This design was run with modified .lib files in place of the original ASAP7 PDK's. Gate delays, capacitances and power were changed (see the excerpt below), so these are not the results of the original ASAP7. The PDK's .lef, .gds and wire RC files are unchanged.

==> config.mk <==
export PLATFORM = asap7
export DESIGN_NAME = alu_mdu_seq
export DESIGN_NICKNAME = d
export VERILOG_FILES = /design/src/rtl/alu_mdu_seq.sv
export SDC_FILE = /design/constraint.sdc
export NUM_CORES = 1
export LEC_CHECK = 0
export BUFFER_PORTS_ARGS = -buffer_cell BUFx4_ASAP7_75t_R
export CAP_MARGIN = 20
export CORE_MARGIN = 1.2
export CORE_UTILIZATION = 45
export CORNER = TC
export CTS_CLUSTER_DIAMETER = 20
export CTS_CLUSTER_SIZE = 30
export DETAILED_ROUTE_END_ITERATION = 8
export GPL_ROUTABILITY_DRIVEN = 0
export GPL_TIMING_DRIVEN = 0
export SLEW_MARGIN = 20
export SYNTH_ARGS = -nofsm -noshare
export SYNTH_HDL_FRONTEND = slang
export SYNTH_SLANG_ARGS = --single-unit
export TC_NLDM_LIB_FILES = /design/modified/asap7sc7p5t_AO_RVT_TT_nldm_211120.lib /design/modified/asap7sc7p5t_INVBUF_RVT_TT_nldm_220122.lib /design/modified/asap7sc7p5t_OA_RVT_TT_nldm_211120.lib /design/modified/asap7sc7p5t_SIMPLE_RVT_TT_nldm_211120.lib /design/modified/asap7sc7p5t_SEQ_RVT_TT_nldm_220123.lib
==> constraint.sdc <==
# times in ps, capacitances in fF
create_clock -name clk -period 1900 [get_ports clk]
set_input_delay 190 -clock clk [delete_from_list [all_inputs] [get_ports clk]]
set_output_delay 190 -clock clk [all_outputs]
set_load 2 [all_outputs]
==> src/rtl/alu_mdu_seq.sv <==
`default_nettype none
// ============================================================================
// Module   : alu_mdu_seq
// Purpose  : Iterative RV32M multiply/divide sequencer. Accepts one op through
//            a valid/ready handshake, iterates one bit per cycle (shift-add
//            multiply, restoring divide), applies the sign fix-up and holds
//            the 32-bit result on mul_din until the consumer takes it.
// Revision : 1.0 - initial release
// ============================================================================
module alu_mdu_seq #(
  parameter int XLEN  = 32,
  parameter int CNT_W = 6
) (
  input  logic            clk,
  input  logic            rstn,
  input  logic            req_valid,
  output logic            req_ready,
  input  logic [2:0]      req_op,
  input  logic [XLEN-1:0] req_a,
  input  logic [XLEN-1:0] req_b,
  input  logic            flush,
  output logic            resp_valid,
  input  logic            resp_ready,
  output logic [XLEN-1:0] mul_din,
  output logic            busy
);

  typedef enum logic [1:0] {
    S_IDLE = 2'd0,
    S_CALC = 2'd1,
    S_FIX  = 2'd2,
    S_DONE = 2'd3
  } state_t;

  localparam logic [XLEN-1:0]  C_INT_MIN = {1'b1, {(XLEN-1){1'b0}}};
  localparam logic [XLEN-1:0]  C_ONES    = {XLEN{1'b1}};
  localparam logic [CNT_W-1:0] C_LAST    = CNT_W'(XLEN - 1);

  state_t              state_q, state_d;
  logic [2:0]          op_q, op_d;
  // a_q: multiplicand (shifted left) or dividend/quotient shift register
  logic [2*XLEN-1:0]   a_q, a_d;
  // b_q: multiplier magnitude (shifted right) or divisor magnitude
  logic [XLEN-1:0]     b_q, b_d;
  // acc_q: product accumulator or partial remainder in the low XLEN+1 bits
  logic [2*XLEN-1:0]   acc_q, acc_d;
  logic                neg_q, neg_d;
  logic [CNT_W-1:0]    cnt_q, cnt_d;
  logic [XLEN-1:0]     mul_din_q, mul_din_d;
  logic                resp_valid_q, resp_valid_d;

  // Request decode: which operands are signed, their magnitudes, result sign
  logic            w_is_div, w_is_rem, w_sa, w_sb, w_neg, w_div0, w_ovf;
  logic [XLEN-1:0] w_ma, w_mb;

  assign w_is_div = req_op[2];
  assign w_is_rem = req_op[2] & req_op[1];
  assign w_sa     = w_is_div ? (~req_op[0] & req_a[XLEN-1])
                             : ((req_op == 3'd1 || req_op == 3'd2) & req_a[XLEN-1]);
  assign w_sb     = w_is_div ? (~req_op[0] & req_b[XLEN-1])
                             : ((req_op == 3'd1) & req_b[XLEN-1]);
  assign w_ma     = w_sa ? (~req_a + 1'b1) : req_a;
  assign w_mb     = w_sb ? (~req_b + 1'b1) : req_b;
  assign w_neg    = w_is_rem ? w_sa : (w_sa ^ w_sb);
  assign w_div0   = w_is_div & (req_b == '0);
  assign w_ovf    = w_is_div & ~req_op[0] & (req_a == C_INT_MIN) & (req_b == C_ONES);

  // Iteration datapath: one multiply step and one restoring-divide step
  logic [2*XLEN-1:0] w_mul_acc;
  logic [XLEN:0]     w_trial, w_diff;
  logic              w_qbit;

  assign w_mul_acc = acc_q + (b_q[0] ? a_q : '0);
  assign w_trial   = {acc_q[XLEN-1:0], a_q[XLEN-1]};
  assign w_diff    = w_trial - {1'b0, b_q};
  assign w_qbit    = ~w_diff[XLEN];

  // Fix-up: negate the full 64-bit product before slicing the high half
  logic [2*XLEN-1:0] w_prod;
  logic [XLEN-1:0]   w_dmag, w_dres, w_result;

  assign w_prod   = neg_q ? (~acc_q + 1'b1) : acc_q;
  assign w_dmag   = op_q[1] ? acc_q[XLEN-1:0] : a_q[XLEN-1:0];
  assign w_dres   = neg_q ? (~w_dmag + 1'b1) : w_dmag;
  assign w_result = op_q[2]          ? w_dres :
                    (op_q == 3'd0)   ? w_prod[XLEN-1:0] :
                                       w_prod[2*XLEN-1:XLEN];

  // State register and datapath flops
  always_ff @(posedge clk or negedge rstn) begin
    if (!rstn) begin
      state_q      <= S_IDLE;
      op_q         <= '0;
      a_q          <= '0;
      b_q          <= '0;
      acc_q        <= '0;
      neg_q        <= 1'b0;
      cnt_q        <= '0;
      mul_din_q    <= '0;
      resp_valid_q <= 1'b0;
    end else begin
      state_q      <= state_d;
      op_q         <= op_d;
      a_q          <= a_d;
      b_q          <= b_d;
      acc_q        <= acc_d;
      neg_q        <= neg_d;
      cnt_q        <= cnt_d;
      mul_din_q    <= mul_din_d;
      resp_valid_q <= resp_valid_d;
    end
  end

  // Next-state and datapath update; flush overrides every state
  always_comb begin
    state_d      = state_q;
    op_d         = op_q;
    a_d          = a_q;
    b_d          = b_q;
    acc_d        = acc_q;
    neg_d        = neg_q;
    cnt_d        = cnt_q;
    mul_din_d    = mul_din_q;
    resp_valid_d = resp_valid_q;

    if (flush) begin
      state_d      = S_IDLE;
      resp_valid_d = 1'b0;
    end else begin
      case (state_q)
        S_IDLE: begin
          if (req_valid) begin
            op_d  = req_op;
            a_d   = {{XLEN{1'b0}}, w_ma};
            b_d   = w_mb;
            acc_d = '0;
            neg_d = w_neg;
            cnt_d = '0;
            if (w_div0) begin
              mul_din_d    = w_is_rem ? req_a : C_ONES;
              resp_valid_d = 1'b1;
              state_d      = S_DONE;
            end else if (w_ovf) begin
              mul_din_d    = w_is_rem ? '0 : C_INT_MIN;
              resp_valid_d = 1'b1;
              state_d      = S_DONE;
            end else begin
              state_d = S_CALC;
            end
          end
        end
        S_CALC: begin
          cnt_d = cnt_q + 1'b1;
          if (op_q[2]) begin
            acc_d = {{(XLEN-1){1'b0}}, (w_qbit ? w_diff : w_trial)};
            a_d   = {a_q[2*XLEN-1:XLEN], a_q[XLEN-2:0], w_qbit};
          end else begin
            acc_d = w_mul_acc;
            a_d   = a_q << 1;
            b_d   = b_q >> 1;
          end
          if (cnt_q == C_LAST) begin
            state_d = S_FIX;
          end
        end
        S_FIX: begin
          mul_din_d    = w_result;
          resp_valid_d = 1'b1;
          state_d      = S_DONE;
        end
        S_DONE: begin
          if (resp_ready) begin
            resp_valid_d = 1'b0;
            state_d      = S_IDLE;
          end
        end
        default: begin
          state_d = S_IDLE;
        end
      endcase
    end
  end

  assign req_ready  = (state_q == S_IDLE);
  assign busy       = (state_q != S_IDLE);
  assign resp_valid = resp_valid_q;
  assign mul_din    = mul_din_q;

endmodule
`default_nettype wire

==> asap7_excerpts/config.mk <==
# Excerpt of asap7/config.mk
# A value set with ?= is a default, which the design's own settings replace.
export DONT_USE_CELLS          = *x1p*_ASAP7* *xp*_ASAP7*
export DONT_USE_CELLS          += SDF* ICG*
export IO_PLACER_H             ?= M4
export IO_PLACER_V             ?= M5
export MIN_ROUTING_LAYER       ?= M2
export MIN_CLK_ROUTING_LAYER   ?= M4
export MAX_ROUTING_LAYER       ?= M7
==> asap7_excerpts/tech.lef <==
# Excerpt of asap7/lef/asap7_tech_1x_201209.lef
LAYER M1
  TYPE ROUTING ;
  DIRECTION VERTICAL ;
  PITCH 0.036 ;
  WIDTH 0.018 ;
END M1
LAYER M2
  TYPE ROUTING ;
  DIRECTION HORIZONTAL ;
  WIDTH 0.018 ;
  PITCH 0.045 0.036 ;
END M2
LAYER M3
  TYPE ROUTING ;
  DIRECTION VERTICAL ;
  PITCH 0.036 ;
  WIDTH 0.018 ;
END M3
LAYER M4
  TYPE ROUTING ;
  DIRECTION HORIZONTAL ;
  PITCH 0.048 ;
  WIDTH 0.024 ;
END M4
LAYER M5
  TYPE ROUTING ;
  DIRECTION VERTICAL ;
  PITCH 0.048 ;
  WIDTH 0.024 ;
END M5
LAYER M6
  TYPE ROUTING ;
  DIRECTION HORIZONTAL ;
  PITCH 0.064 ;
  WIDTH 0.032 ;
END M6
LAYER M7
  TYPE ROUTING ;
  DIRECTION VERTICAL ;
  PITCH 0.064 ;
  WIDTH 0.032 ;
  TYPE ROUTING ;
  DIRECTION VERTICAL ;
END M7
# Excerpt of asap7/lef/asap7sc7p5t_28_R_1x_220121a.lef
SITE asap7sc7p5t
  CLASS CORE ;
  SIZE 0.054 BY 0.270 ;
END asap7sc7p5t
==> asap7_excerpts/setRC.tcl <==
# Excerpt of asap7/setRC.tcl
# kohm/um and fF/um, for estimates until the routed wires are extracted.
set_layer_rc -layer M2 -resistance 4.62311E-02 -capacitance 1.84542E-01
set_layer_rc -layer M3 -resistance 3.63251E-02 -capacitance 1.53955E-01
set_layer_rc -layer M4 -resistance 2.03083E-02 -capacitance 1.89434E-01
set_layer_rc -layer M5 -resistance 1.93005E-02 -capacitance 1.71593E-01
set_layer_rc -layer M6 -resistance 1.18619E-02 -capacitance 1.76146E-01
set_layer_rc -layer M7 -resistance 1.25311E-02 -capacitance 1.47030E-01
set_wire_rc -signal -resistance 3.23151E-02 -capacitance 1.73323E-01
set_wire_rc -clock -resistance 5.13971E-02 -capacitance 1.44549E-01
==> asap7_excerpts/modified/cells.lib <==
/* Modified .lib (not the original ASAP7 values) */
/* Excerpt of the modified library that the flow read. It holds, for a selection of cell families,
   the type with the most total area after synthesis. Some cells of the worst setup path after
   synthesis are included. Delay tables are given for some arcs of that path, cut to the rows and
   columns near its slews and loads. Of an arc's conditions, only those that set its delay on the
   path are kept. The other tables are samples, cut to their first index points. All files have the
   units and conditions of the first. Other cells, attributes and tables are omitted. */
/* /design/modified/asap7sc7p5t_AO_RVT_TT_nldm_211120.lib (modified) */
library (asap7sc7p5t_AO_RVT_TT_nldm_211120) {
  delay_model : table_lookup;
  capacitive_load_unit (1,ff);
  leakage_power_unit : "1pW";
  time_unit : "1ps";
  voltage_unit : "1V";
  nom_voltage : 0.7;
  lu_table_template (delay_template_7x7_x1) {
    variable_1 : input_net_transition;
    variable_2 : total_output_net_capacitance;
  }
  power_lut_template (power_template_7x7_x1) {
    variable_1 : input_transition_time;
    variable_2 : total_output_net_capacitance;
  }
  cell (AO211x2_ASAP7_75t_R) {
    area : 0.23328;
    pin (Y) {
      direction : output;
      function : "(A1 * A2) + (B) + (C)";
      timing () {
        related_pin : "A1";
        timing_sense : positive_unate;
        timing_type : combinational;
        cell_rise (delay_template_7x7_x1) {
          index_1 ("20, 40");
          index_2 ("2.88, 5.76, 11.52");
          values ( \
            "26.2454, 31.15, 40.0509", \
            "31.0047, 35.9146, 44.8134" \
          );
        }
      }
    }
    pin (A1) {
      direction : input;
      capacitance : 0.967978;
    }
    pin (A2) {
      direction : input;
      capacitance : 0.912057;
    }
    pin (B) {
      direction : input;
      capacitance : 0.877543;
    }
    pin (C) {
      direction : input;
      capacitance : 0.92006;
    }
  }
  cell (AO21x1_ASAP7_75t_R) {
    area : 0.08748;
    leakage_power () {
      value : 54.5999;
    }
    pin (Y) {
      direction : output;
      function : "(A1 * A2) + (B)";
      internal_power () {
        related_pin : "B";
        when : "(!A1 * !A2)";
        rise_power (power_template_7x7_x1) {
          index_1 ("5, 10, 20");
          index_2 ("0.72, 1.44");
          values ( \
            "0.107136, 0.111434", \
            "0.102727, 0.106781", \
            "0.0984062, 0.101823" \
          );
        }
      }
    }
    pin (A1) {
      direction : input;
      capacitance : 0.594947;
    }
    pin (A2) {
      direction : input;
      capacitance : 0.609921;
    }
    pin (B) {
      direction : input;
      capacitance : 0.610689;
    }
  }
}
/* /design/modified/asap7sc7p5t_INVBUF_RVT_TT_nldm_220122.lib (modified) */
library (asap7sc7p5t_INVBUF_RVT_TT_nldm_211120) {
  lu_table_template (delay_template_7x7_x1) {
    variable_1 : input_net_transition;
    variable_2 : total_output_net_capacitance;
  }
  cell (BUFx2_ASAP7_75t_R) {
    area : 0.0729;
    leakage_power () {
      value : 73.67;
    }
    pin (Y) {
      direction : output;
      function : "A";
      timing () {
        related_pin : "A";
        timing_sense : positive_unate;
        timing_type : combinational;
        cell_fall (delay_template_7x7_x1) {
          index_1 ("20, 40");
          index_2 ("5.76, 11.52");
          values ( \
            "30.0946, 39.2884", \
            "36.3834, 45.518" \
          );
        }
      }
    }
    pin (A) {
      direction : input;
      capacitance : 0.683877;
    }
  }
  cell (INVx1_ASAP7_75t_R) {
    area : 0.04374;
    leakage_power () {
      value : 24.5562;
    }
    pin (Y) {
      direction : output;
      function : "!A";
      timing () {
        related_pin : "A";
        timing_sense : negative_unate;
        timing_type : combinational;
        cell_fall (delay_template_7x7_x1) {
          index_1 ("20, 40, 80, 160");
          index_2 ("1.44, 2.88");
          values ( \
            "10.1645, 13.9853", \
            "13.5452, 18.6832", \
            "18.0256, 25.2294", \
            "23.7416, 33.7178" \
          );
        }
      }
    }
    pin (A) {
      direction : input;
      capacitance : 0.787309;
    }
  }
}
/* /design/modified/asap7sc7p5t_OA_RVT_TT_nldm_211120.lib (modified) */
library (asap7sc7p5t_OA_RVT_TT_nldm_211120) {
  lu_table_template (delay_template_7x7_x1) {
    variable_1 : input_net_transition;
    variable_2 : total_output_net_capacitance;
  }
  cell (OA21x2_ASAP7_75t_R) {
    area : 0.10206;
    leakage_power () {
      value : 154.705;
    }
    pin (Y) {
      direction : output;
      function : "(A1 * B) + (A2 * B)";
    }
    pin (A1) {
      direction : input;
      capacitance : 0.610152;
    }
    pin (A2) {
      direction : input;
      capacitance : 0.64338;
    }
    pin (B) {
      direction : input;
      capacitance : 0.629919;
    }
  }
  cell (OA222x2_ASAP7_75t_R) {
    area : 0.17496;
    pin (Y) {
      direction : output;
      function : "(A1 * B1 * C1) + (A1 * B1 * C2) + (A1 * B2 * C1) + (A1 * B2 * C2) + (A2 * B1 * C1) + (A2 * B1 * C2) + (A2 * B2 * C1) + (A2 * B2 * C2)";
      timing () {
        related_pin : "B2";
        timing_sense : positive_unate;
        timing_type : combinational;
        when : "(A1 * A2 * !B1 * !C1 * C2)";
        cell_fall (delay_template_7x7_x1) {
          index_1 ("5, 10, 20");
          index_2 ("1.44, 2.88, 5.76");
          values ( \
            "23.9807, 27.0965, 32.0956", \
            "25.0441, 28.1599, 33.1499", \
            "27.0867, 30.1991, 35.1885" \
          );
        }
      }
    }
    pin (A1) {
      direction : input;
      capacitance : 0.647978;
    }
    pin (A2) {
      direction : input;
      capacitance : 0.599973;
    }
    pin (B1) {
      direction : input;
      capacitance : 0.599057;
    }
    pin (B2) {
      direction : input;
      capacitance : 0.548803;
    }
    pin (C1) {
      direction : input;
      capacitance : 0.60333;
    }
    pin (C2) {
      direction : input;
      capacitance : 0.566706;
    }
  }
}
/* /design/modified/asap7sc7p5t_SIMPLE_RVT_TT_nldm_211120.lib (modified) */
library (asap7sc7p5t_SIMPLE_RVT_TT_nldm_211120) {
  lu_table_template (delay_template_7x7_x1) {
    variable_1 : input_net_transition;
    variable_2 : total_output_net_capacitance;
  }
  power_lut_template (power_template_7x7_x1) {
    variable_1 : input_transition_time;
    variable_2 : total_output_net_capacitance;
  }
  cell (AND2x2_ASAP7_75t_R) {
    area : 0.08748;
    leakage_power () {
      value : 79.3866;
    }
    pin (Y) {
      direction : output;
      function : "(A * B)";
      timing () {
        related_pin : "A";
        timing_sense : positive_unate;
        timing_type : combinational;
        cell_rise (delay_template_7x7_x1) {
          index_1 ("5, 10");
          index_2 ("1.44, 2.88");
          values ( \
            "14.3238, 16.9651", \
            "15.2166, 17.85" \
          );
        }
      }
    }
    pin (A) {
      direction : input;
      capacitance : 0.483326;
    }
    pin (B) {
      direction : input;
      capacitance : 0.526322;
    }
  }
  cell (FAx1_ASAP7_75t_R) {
    area : 0.20412;
    pin (CON) {
      direction : output;
      function : "(!A * !B) + (!A * !CI) + (!B * !CI)";
      timing () {
        related_pin : "CI";
        timing_sense : negative_unate;
        timing_type : combinational;
        when : "(!A * B)";
        cell_rise (delay_template_7x7_x1) {
          index_1 ("10, 20");
          index_2 ("0.72, 1.44, 2.88");
          values ( \
            "18.4665, 23.8074, 34.3235", \
            "21.2431, 26.6642, 37.1659" \
          );
        }
      }
    }
    pin (SN) {
      direction : output;
      function : "(A * B * !CI) + (A * !B * CI) + (!A * B * CI) + (!A * !B * !CI)";
    }
    pin (A) {
      direction : input;
      capacitance : 2.02793;
    }
    pin (B) {
      direction : input;
      capacitance : 2.21635;
    }
    pin (CI) {
      direction : input;
      capacitance : 1.65885;
    }
  }
  cell (MAJx2_ASAP7_75t_R) {
    area : 0.13122;
    leakage_power () {
      value : 141.582;
    }
    pin (Y) {
      direction : output;
      function : "(A * B) + (A * C) + (B * C)";
    }
    pin (A) {
      direction : input;
      capacitance : 0.663356;
    }
    pin (B) {
      direction : input;
      capacitance : 1.25176;
    }
    pin (C) {
      direction : input;
      capacitance : 1.0645;
    }
  }
  cell (NAND2x1_ASAP7_75t_R) {
    area : 0.08748;
    leakage_power () {
      value : 44.7054;
    }
    pin (Y) {
      direction : output;
      function : "(!A) + (!B)";
    }
    pin (A) {
      direction : input;
      capacitance : 1.19812;
    }
    pin (B) {
      direction : input;
      capacitance : 1.1983;
    }
  }
  cell (NAND3x1_ASAP7_75t_R) {
    area : 0.16038;
    pin (Y) {
      direction : output;
      function : "(!A) + (!B) + (!C)";
      timing () {
        related_pin : "C";
        timing_sense : negative_unate;
        timing_type : combinational;
        cell_fall (delay_template_7x7_x1) {
          index_1 ("5, 10, 20, 40");
          index_2 ("0.72, 1.44");
          values ( \
            "7.00767, 8.5995", \
            "7.96325, 9.56787", \
            "9.30251, 11.0442", \
            "11.1155, 13.0815" \
          );
        }
      }
    }
    pin (A) {
      direction : input;
      capacitance : 1.56523;
    }
    pin (B) {
      direction : input;
      capacitance : 1.525;
    }
    pin (C) {
      direction : input;
      capacitance : 1.46168;
    }
  }
  cell (NOR2x1_ASAP7_75t_R) {
    area : 0.08748;
    leakage_power () {
      value : 73.8565;
    }
    pin (Y) {
      direction : output;
      function : "(!A * !B)";
      timing () {
        related_pin : "A";
        timing_sense : negative_unate;
        timing_type : combinational;
        cell_rise (delay_template_7x7_x1) {
          index_1 ("5, 10, 20");
          index_2 ("0.72, 1.44");
          values ( \
            "7.21701, 9.39869", \
            "8.38622, 10.5851", \
            "10.2426, 12.6894" \
          );
        }
      }
    }
    pin (A) {
      direction : input;
      capacitance : 0.951292;
    }
    pin (B) {
      direction : input;
      capacitance : 0.966321;
    }
  }
  cell (OR3x1_ASAP7_75t_R) {
    area : 0.08748;
    leakage_power () {
      value : 82.9807;
    }
    pin (Y) {
      direction : output;
      function : "(A) + (B) + (C)";
      timing () {
        related_pin : "A";
        timing_sense : positive_unate;
        timing_type : combinational;
        cell_fall (delay_template_7x7_x1) {
          index_1 ("20, 40, 80");
          index_2 ("1.44, 2.88, 5.76");
          values ( \
            "25.597, 30.1507, 38.0887", \
            "29.8731, 34.4759, 42.3925", \
            "36.2297, 40.9627, 49.1752" \
          );
        }
      }
    }
    pin (A) {
      direction : input;
      capacitance : 0.603339;
    }
    pin (B) {
      direction : input;
      capacitance : 0.564123;
    }
    pin (C) {
      direction : input;
      capacitance : 0.564415;
    }
  }
  cell (TIEHIx1_ASAP7_75t_R) {
    area : 0.04374;
    leakage_power () {
      value : 0.727771;
    }
    pin (H) {
      direction : output;
      function : "1";
    }
  }
  cell (XNOR2x2_ASAP7_75t_R) {
    area : 0.16038;
    leakage_power () {
      value : 165.576;
    }
    pin (Y) {
      direction : output;
      function : "(A * B) + (!A * !B)";
      timing () {
        related_pin : "B";
        timing_sense : positive_unate;
        timing_type : combinational;
        when : "A";
        cell_fall (delay_template_7x7_x1) {
          index_1 ("5, 10");
          index_2 ("1.44, 2.88, 5.76");
          values ( \
            "26.4179, 30.0671, 36.048", \
            "27.667, 31.3248, 37.3094" \
          );
        }
      }
      internal_power () {
        related_pin : "B";
        when : "!A";
        rise_power (power_template_7x7_x1) {
          index_1 ("5, 10");
          index_2 ("1.44, 2.88, 5.76");
          values ( \
            "0.33299, 0.33832, 0.343557", \
            "0.330298, 0.335407, 0.340452" \
          );
        }
      }
    }
    pin (A) {
      direction : input;
      capacitance : 0.84621;
    }
    pin (B) {
      direction : input;
      capacitance : 0.818103;
    }
  }
}
/* /design/modified/asap7sc7p5t_SEQ_RVT_TT_nldm_220123.lib (modified) */
library (asap7sc7p5t_SEQ_RVT_TT_nldm_220123) {
  lu_table_template (delay_template_7x7) {
    variable_1 : input_net_transition;
    variable_2 : total_output_net_capacitance;
  }
  power_lut_template (passive_power_template_7x1) {
    variable_1 : input_transition_time;
  }
  cell (DFFASRHQNx1_ASAP7_75t_R) {
    area : 0.37908;
    leakage_power () {
      value : 141.392;
    }
    pin (QN) {
      direction : output;
      function : "IQN";
      timing () {
        related_pin : "CLK";
        timing_sense : non_unate;
        timing_type : rising_edge;
        cell_fall (delay_template_7x7) {
          index_1 ("5, 10");
          index_2 ("0.72, 1.44");
          values ( \
            "57.5479, 63.9463", \
            "59.4306, 65.8437" \
          );
        }
      }
    }
    pin (CLK) {
      direction : input;
      capacitance : 0.513818;
      internal_power () {
        when : "(!D * !RESETN * !SETN * !QN)";
        rise_power (passive_power_template_7x1) {
          index_1 ("5, 10");
          values ( \
            "0.299056, 0.295801" \
          );
        }
      }
    }
    pin (D) {
      direction : input;
      capacitance : 0.623464;
    }
    pin (RESETN) {
      direction : input;
      capacitance : 0.821167;
    }
    pin (SETN) {
      direction : input;
      capacitance : 1.19819;
    }
    ff (IQN,IQNN) {
      clear : "!SETN";
      clocked_on : "CLK";
      next_state : "!D";
      preset : "!RESETN";
    }
  }
}
The following results are with the modified .lib, not the original.
# ---- Cells and area after synthesis, for the excerpt's cell types
# cell_type n area_um2
set synth_cells_by_type {}
lappend synth_cells_by_type {DFFASRHQNx1 205 77.711}
lappend synth_cells_by_type {XNOR2x2 308 49.397}
lappend synth_cells_by_type {AO21x1 335 29.306}
lappend synth_cells_by_type {OA21x2 241 24.596}
lappend synth_cells_by_type {AND2x2 205 17.933}
lappend synth_cells_by_type {BUFx2 229 16.694}
lappend synth_cells_by_type {OR3x1 189 16.534}
lappend synth_cells_by_type {NAND2x1 143 12.510}
lappend synth_cells_by_type {MAJx2 80 10.498}
lappend synth_cells_by_type {NOR2x1 106 9.273}
lappend synth_cells_by_type {INVx1 209 9.142}
lappend synth_cells_by_type {NAND3x1 11 1.764}
lappend synth_cells_by_type {OA222x2 5 0.875}
lappend synth_cells_by_type {AO211x2 3 0.700}
lappend synth_cells_by_type {FAx1 2 0.408}
lappend synth_cells_by_type {TIEHIx1 1 0.044}
lappend synth_cells_by_type {{other types (27)} 870 101.477}
lappend synth_cells_by_type {total 3142 378.861}

# ---- Cell delays on the worst setup path before layout
# Ideal clock, no wire load.
dict set report synth_path_start {
  path_kind {register -> register}
  launch_clock_arrival_ps 0.0
}
# cell_type pins edge_in_out input_transition_ps fanout output_load_fF cell_delay_ps t_out_ps
set synth_path_arcs {}
lappend synth_path_arcs {DFFASRHQNx1 {CLK -> QN} {rise -> fall} 0.0 1 0.68 55.3 55.3}
lappend synth_path_arcs {BUFx2 {A -> Y} {fall -> fall} 23.0 9 7.59 34.0 89.3}
lappend synth_path_arcs {BUFx2 {A -> Y} {fall -> fall} 28.0 10 8.90 37.6 126.9}
lappend synth_path_arcs {BUFx2 {A -> Y} {fall -> fall} 32.1 10 6.30 34.7 161.7}
lappend synth_path_arcs {BUFx2 {A -> Y} {fall -> fall} 24.2 10 7.31 33.9 195.5}
lappend synth_path_arcs {BUFx2 {A -> Y} {fall -> fall} 27.1 10 6.51 33.5 229.1}
lappend synth_path_arcs {BUFx2 {A -> Y} {fall -> fall} 24.8 10 7.48 34.3 263.4}
lappend synth_path_arcs {BUFx2 {A -> Y} {fall -> fall} 27.7 10 8.19 36.4 299.8}
lappend synth_path_arcs {BUFx2 {A -> Y} {fall -> fall} 29.9 10 7.71 36.3 336.1}
lappend synth_path_arcs {OR3x1 {A -> Y} {fall -> fall} 28.5 1 1.66 28.1 364.2}
lappend synth_path_arcs {FAx1 {CI -> CON} {fall -> rise} 14.7 3 2.14 30.3 394.5}
lappend synth_path_arcs {INVx1 {A -> Y} {rise -> fall} 56.4 3 1.76 16.7 411.2}
lappend synth_path_arcs {OA21x2 {A2 -> Y} {fall -> fall} 18.7 1 0.64 20.7 431.9}
lappend synth_path_arcs {OA21x2 {A2 -> Y} {fall -> fall} 7.1 1 0.64 17.9 449.9}
lappend synth_path_arcs {OA21x2 {A2 -> Y} {fall -> fall} 7.2 3 2.59 21.7 471.5}
lappend synth_path_arcs {OA211x2 {A1 -> Y} {fall -> fall} 12.3 1 1.05 25.9 497.4}
lappend synth_path_arcs {OAI21x1 {A2 -> Y} {fall -> rise} 11.4 4 3.54 18.5 515.9}
lappend synth_path_arcs {AO211x2 {A1 -> Y} {rise -> rise} 30.4 3 3.60 30.0 545.9}
lappend synth_path_arcs {NAND3x1 {C -> Y} {rise -> fall} 16.6 2 1.14 9.8 555.7}
lappend synth_path_arcs {OA21x2 {A1 -> Y} {fall -> fall} 11.7 3 2.04 21.6 577.3}
lappend synth_path_arcs {OA222x2 {B2 -> Y} {fall -> fall} 10.7 1 0.73 23.6 600.9}
lappend synth_path_arcs {XNOR2x2 {B -> Y} {fall -> fall} 8.9 2 2.03 28.9 629.9}
lappend synth_path_arcs {OA21x2 {A2 -> Y} {fall -> fall} 14.2 1 1.05 20.4 650.2}
lappend synth_path_arcs {OAI21x1 {A2 -> Y} {fall -> rise} 8.3 1 0.62 8.7 658.9}
dict set report synth_path_end {
  t_arrival_ps 658.9
  required_time_ps 1874.1
  setup_slack_ps 1215.1
}

The following results are with the modified .lib, not the original.
==> impl_metrics.csv <==
group,metric,value,unit
route,wl_m3,6550,µm
run,max-cap-violations,0,
sta,maxSlewHeadroom,49.2,%
die,start_util,45.7,%
grt,grt_usage,15.4,%
sta,worstMarginPinSlew,163,ps
clock_tree,clkLatencyLatePin,86,ps
clock_tree,cts.path.max_buffers,3,
die,die_w,31.4,µm
critical_path,cp-end-kind,"flop",
clock_tree,cts_root_buffer,"BUFx8",
yosys,ys_top_cells_by_area,"DFFASRHQNx1 21%, XNOR2x2 13%, AO21x1 7.7%",
sta,hold_viol_final,0,
critical_path,crit_fanout,10,
clock_tree,cts_tree,"built",
yosys,ys_async_sr_fraction,100,%
route,ant_nets,0,
pwr,switching_share,49.8,%
min_path,worst_hold_path_type,"flop to flop",
sta,layout_setup_ws,1005,ps
outcome,status,"completed",
grt,grt_pass1_wl,18600,µm
clock_tree,numCtsBuffers,10,
grt,globalRouteOverflowTotal,0,
sta,fin_skew,10.4,ps
route,vias_per_cell,9.10,
yosys,yosys_warnings,1,
placed_design,pre_cts_slack,1026,ps
yosys,synth_common_cells,"335 x AO21x1, 308 x XNOR2x2, 241 x OA21x2",
sta,setup_viol,0,
die,die_area,987,µm²
sta,rsz0062_at_grt,"no",
yosys,yosys.cell_types.count,43,
yosys,yosys_most_used_dff,"DFFASRHQNx1",
route,wirelength,13300,µm
grt,grt_pass1_vias,28789,
clock_tree,clock_sinks,205,
clock_tree,clk_pin_slew,28,ps
route,wl_m4,1550,µm
die,rows,106,
cells_and_area,layout-drive-gt1-share,43.8,%
yosys,avgSynthCellArea,0.121,µm²
route,drt_pass1_iterations,4,
critical_path,cp.arrival,959,ps
clock_tree,cts_setup_buffers,0,
route,post-route-drc-count,0,
yosys,synthesis.area,379,µm²
route,drtIter0Drc,1079,
pwr,seqPwrFrac,18.0,%
yosys,seq_area_frac_synth,20.5,%
cells_and_area,fin_nets,3540,
placed_design,io_buffers,106,
yosys,synth_most_common_cell,"AO21x1",
cells_and_area,syn_to_final_growth,8.34,%
grt,grt_start_max_net_pins,75,
pwr,p_sw,0.663,mW
sta,fin_crit,895,ps
critical_path,cp-start-kind,"flop",
pwr,peakVddDrop,0.977,mV
placed_design,placed_cell_area,407,µm²
cells_and_area,fin_util,49.6,%
critical_path,critPathKind,"flop to flop",
clock_tree,cts_hold_buf,0,
yosys,synth.largest_area_cell,"DFFASRHQNx1",
pwr,power_per_cell_area,3250,nW/µm²
route,wl_per_cell,3.57,µm
min_path,min_delay_path_depth,1,
die,die_h,31.4,µm
cells_and_area,diodes,0,
pwr,power.total,1.33,mW
critical_path,critPathRequiredTime,1964,ps
pwr,clkPwrFrac,5.7,%
pwr,p_leak,224,nW
sta,timing.fmax,1.12,GHz
yosys,ys_seq_elements,205,
yosys,synth_top_area_share,20.5,%
pwr,p_int,0.669,mW
pwr,p_comb_share,76.2,%
die,ioPinCount,107,
route,vias,33958,
die,core_region_area,828,µm²
placed_design,detailed_place_hpwl,10700,µm
sta,maxSlewViolCount,0,
route,drt-m2-wl,4550,µm
critical_path,reg2reg_depth,23,
clock_tree,htreeDepth,1,
cells_and_area,fillers,4590,
sta,tns,0,ps
clock_tree,cts_resized,0,
yosys,syn_inst,3142,
sta,finalCritPeriodShare,47.1,%
cells_and_area,finalInstanceArea,410,µm²
power groups by stage:
stage,clock network [mW],logic (mW),registers [mW]
after global routing,0.0797,1.04,0.244
after floorplan,0,0.824,0.232
after global placement,0,0.992,0.243
after detailed placement,0,0.997,0.244
after CTS,0.0759,1.00,0.240
final,0.0762,1.02,0.240
metrics by stage:
step | hold WS (ps) | std cells
after global routing | 62.7 | 3732
after detailed placement | 61.3 | 3720
after global placement | 61.2 | 3718
final | 59.8 | 3732
after floorplan | 59.1 | 3346
after CTS | 60.8 | 3732
flip-flops by register name, indices dropped and copies added, names as in the netlist:
register,flops
a_q,64
acc_q,64
b_q,32
mul_din,32
cnt_q,6
op_q,3
state_q,2
neg_q,1
resp_valid,1
path summary, 6_finish.rpt:
check	start	to	slack (ps)
setup reg to reg	b_q[0]	acc_q[60]	1005
max in group asynchronous	rstn	b_q[21]	1632
min in group asynchronous	rstn	mul_din[24]	106
hold reg to reg	mul_din[31]	mul_din[31]	60
setup / recovery	b_q[0]	acc_q[60]	1005
hold / removal	mul_din[31]	mul_din[31]	60
cells in the final DEF (no fill, tap or decap), drive strengths merged, types with 13 or more instances in the layout:
master and count:
AO32 59, NAND3 13, TIEHI 205, AND5 17
OR4 59, AO221 50, OR3 189, AOI21 63
XNOR2 308, AND4 45, NOR2 106, AND3 99
OA21 241, AO21 335, DFFASRHQN 205, INV 210
XOR2 58, OA211 117, BUF 354, MAJ 80
OAI21 107, NAND2 143, OR2 113, AND2 205
cells by family (layout without fill, tap and decap cells):
family | count (synthesis) | count (layout) | synth area share [%]
AO/OA/AOI/OAI | 1046 | 1046 | 30.1
buffers and inverters | 444 | 564 | 6.97
flip-flops | 205 | 205 | 20.5
AND/OR/NAND/NOR | 998 | 998 | 24.0
XOR/XNOR | 366 | 366 | 15.5
other | 1 | 205 | 0.0115
adder cells (fa/ha/maj) | 82 | 82 | 2.88
layout make-up:
type | count | area [µm²] | area share [%]
Buffer | 235 | 17.2 | 4.20
Clock buffer | 11 | 3.09 | 0.753
Timing Repair Buffer | 108 | 11.8 | 2.87
Multi-Input combinational cell | 2492 | 275 | 66.9
Tap cell | 266 | 7.76 | 1.89
Tie cell | 205 | 8.97 | 2.18
Sequential cell | 205 | 77.7 | 18.9
Clock inverter | 1 | 0.0729 | 0.0178
Inverter | 209 | 9.14 | 2.23
metal layers:
metal  vias up  GRT usage [%]  part of all wire (%)
M6           6         0.0373                 0.090
M2       19051           34.0                    34
M7           -          0.112                 0.083
M5          14           4.51                   4.8
M1       11559              -                     -
M3        2953           32.4                    49
M4         375           3.83                    12
critical path, cell delays in order, from the launching register on:
cell	delay, ps
DFFASRHQNx1	64
BUFx2	40
BUFx2	48
BUFx2	49
BUFx2	48
BUFx2	50
BUFx2	49
BUFx2	51
BUFx2	51
OR3x1	35
FAx1	41
INVx1	21
OA21x2	23
OA21x2	18
OA21x2	24
OA211x2	28
OAI21x1	28
AO211x2	37
NAND3x1	14
OA21x2	27
OA222x2	28
XNOR2x2	30
OA21x2	21
OAI21x1	9
Note: power is estimated with default switching activity, not from simulation.
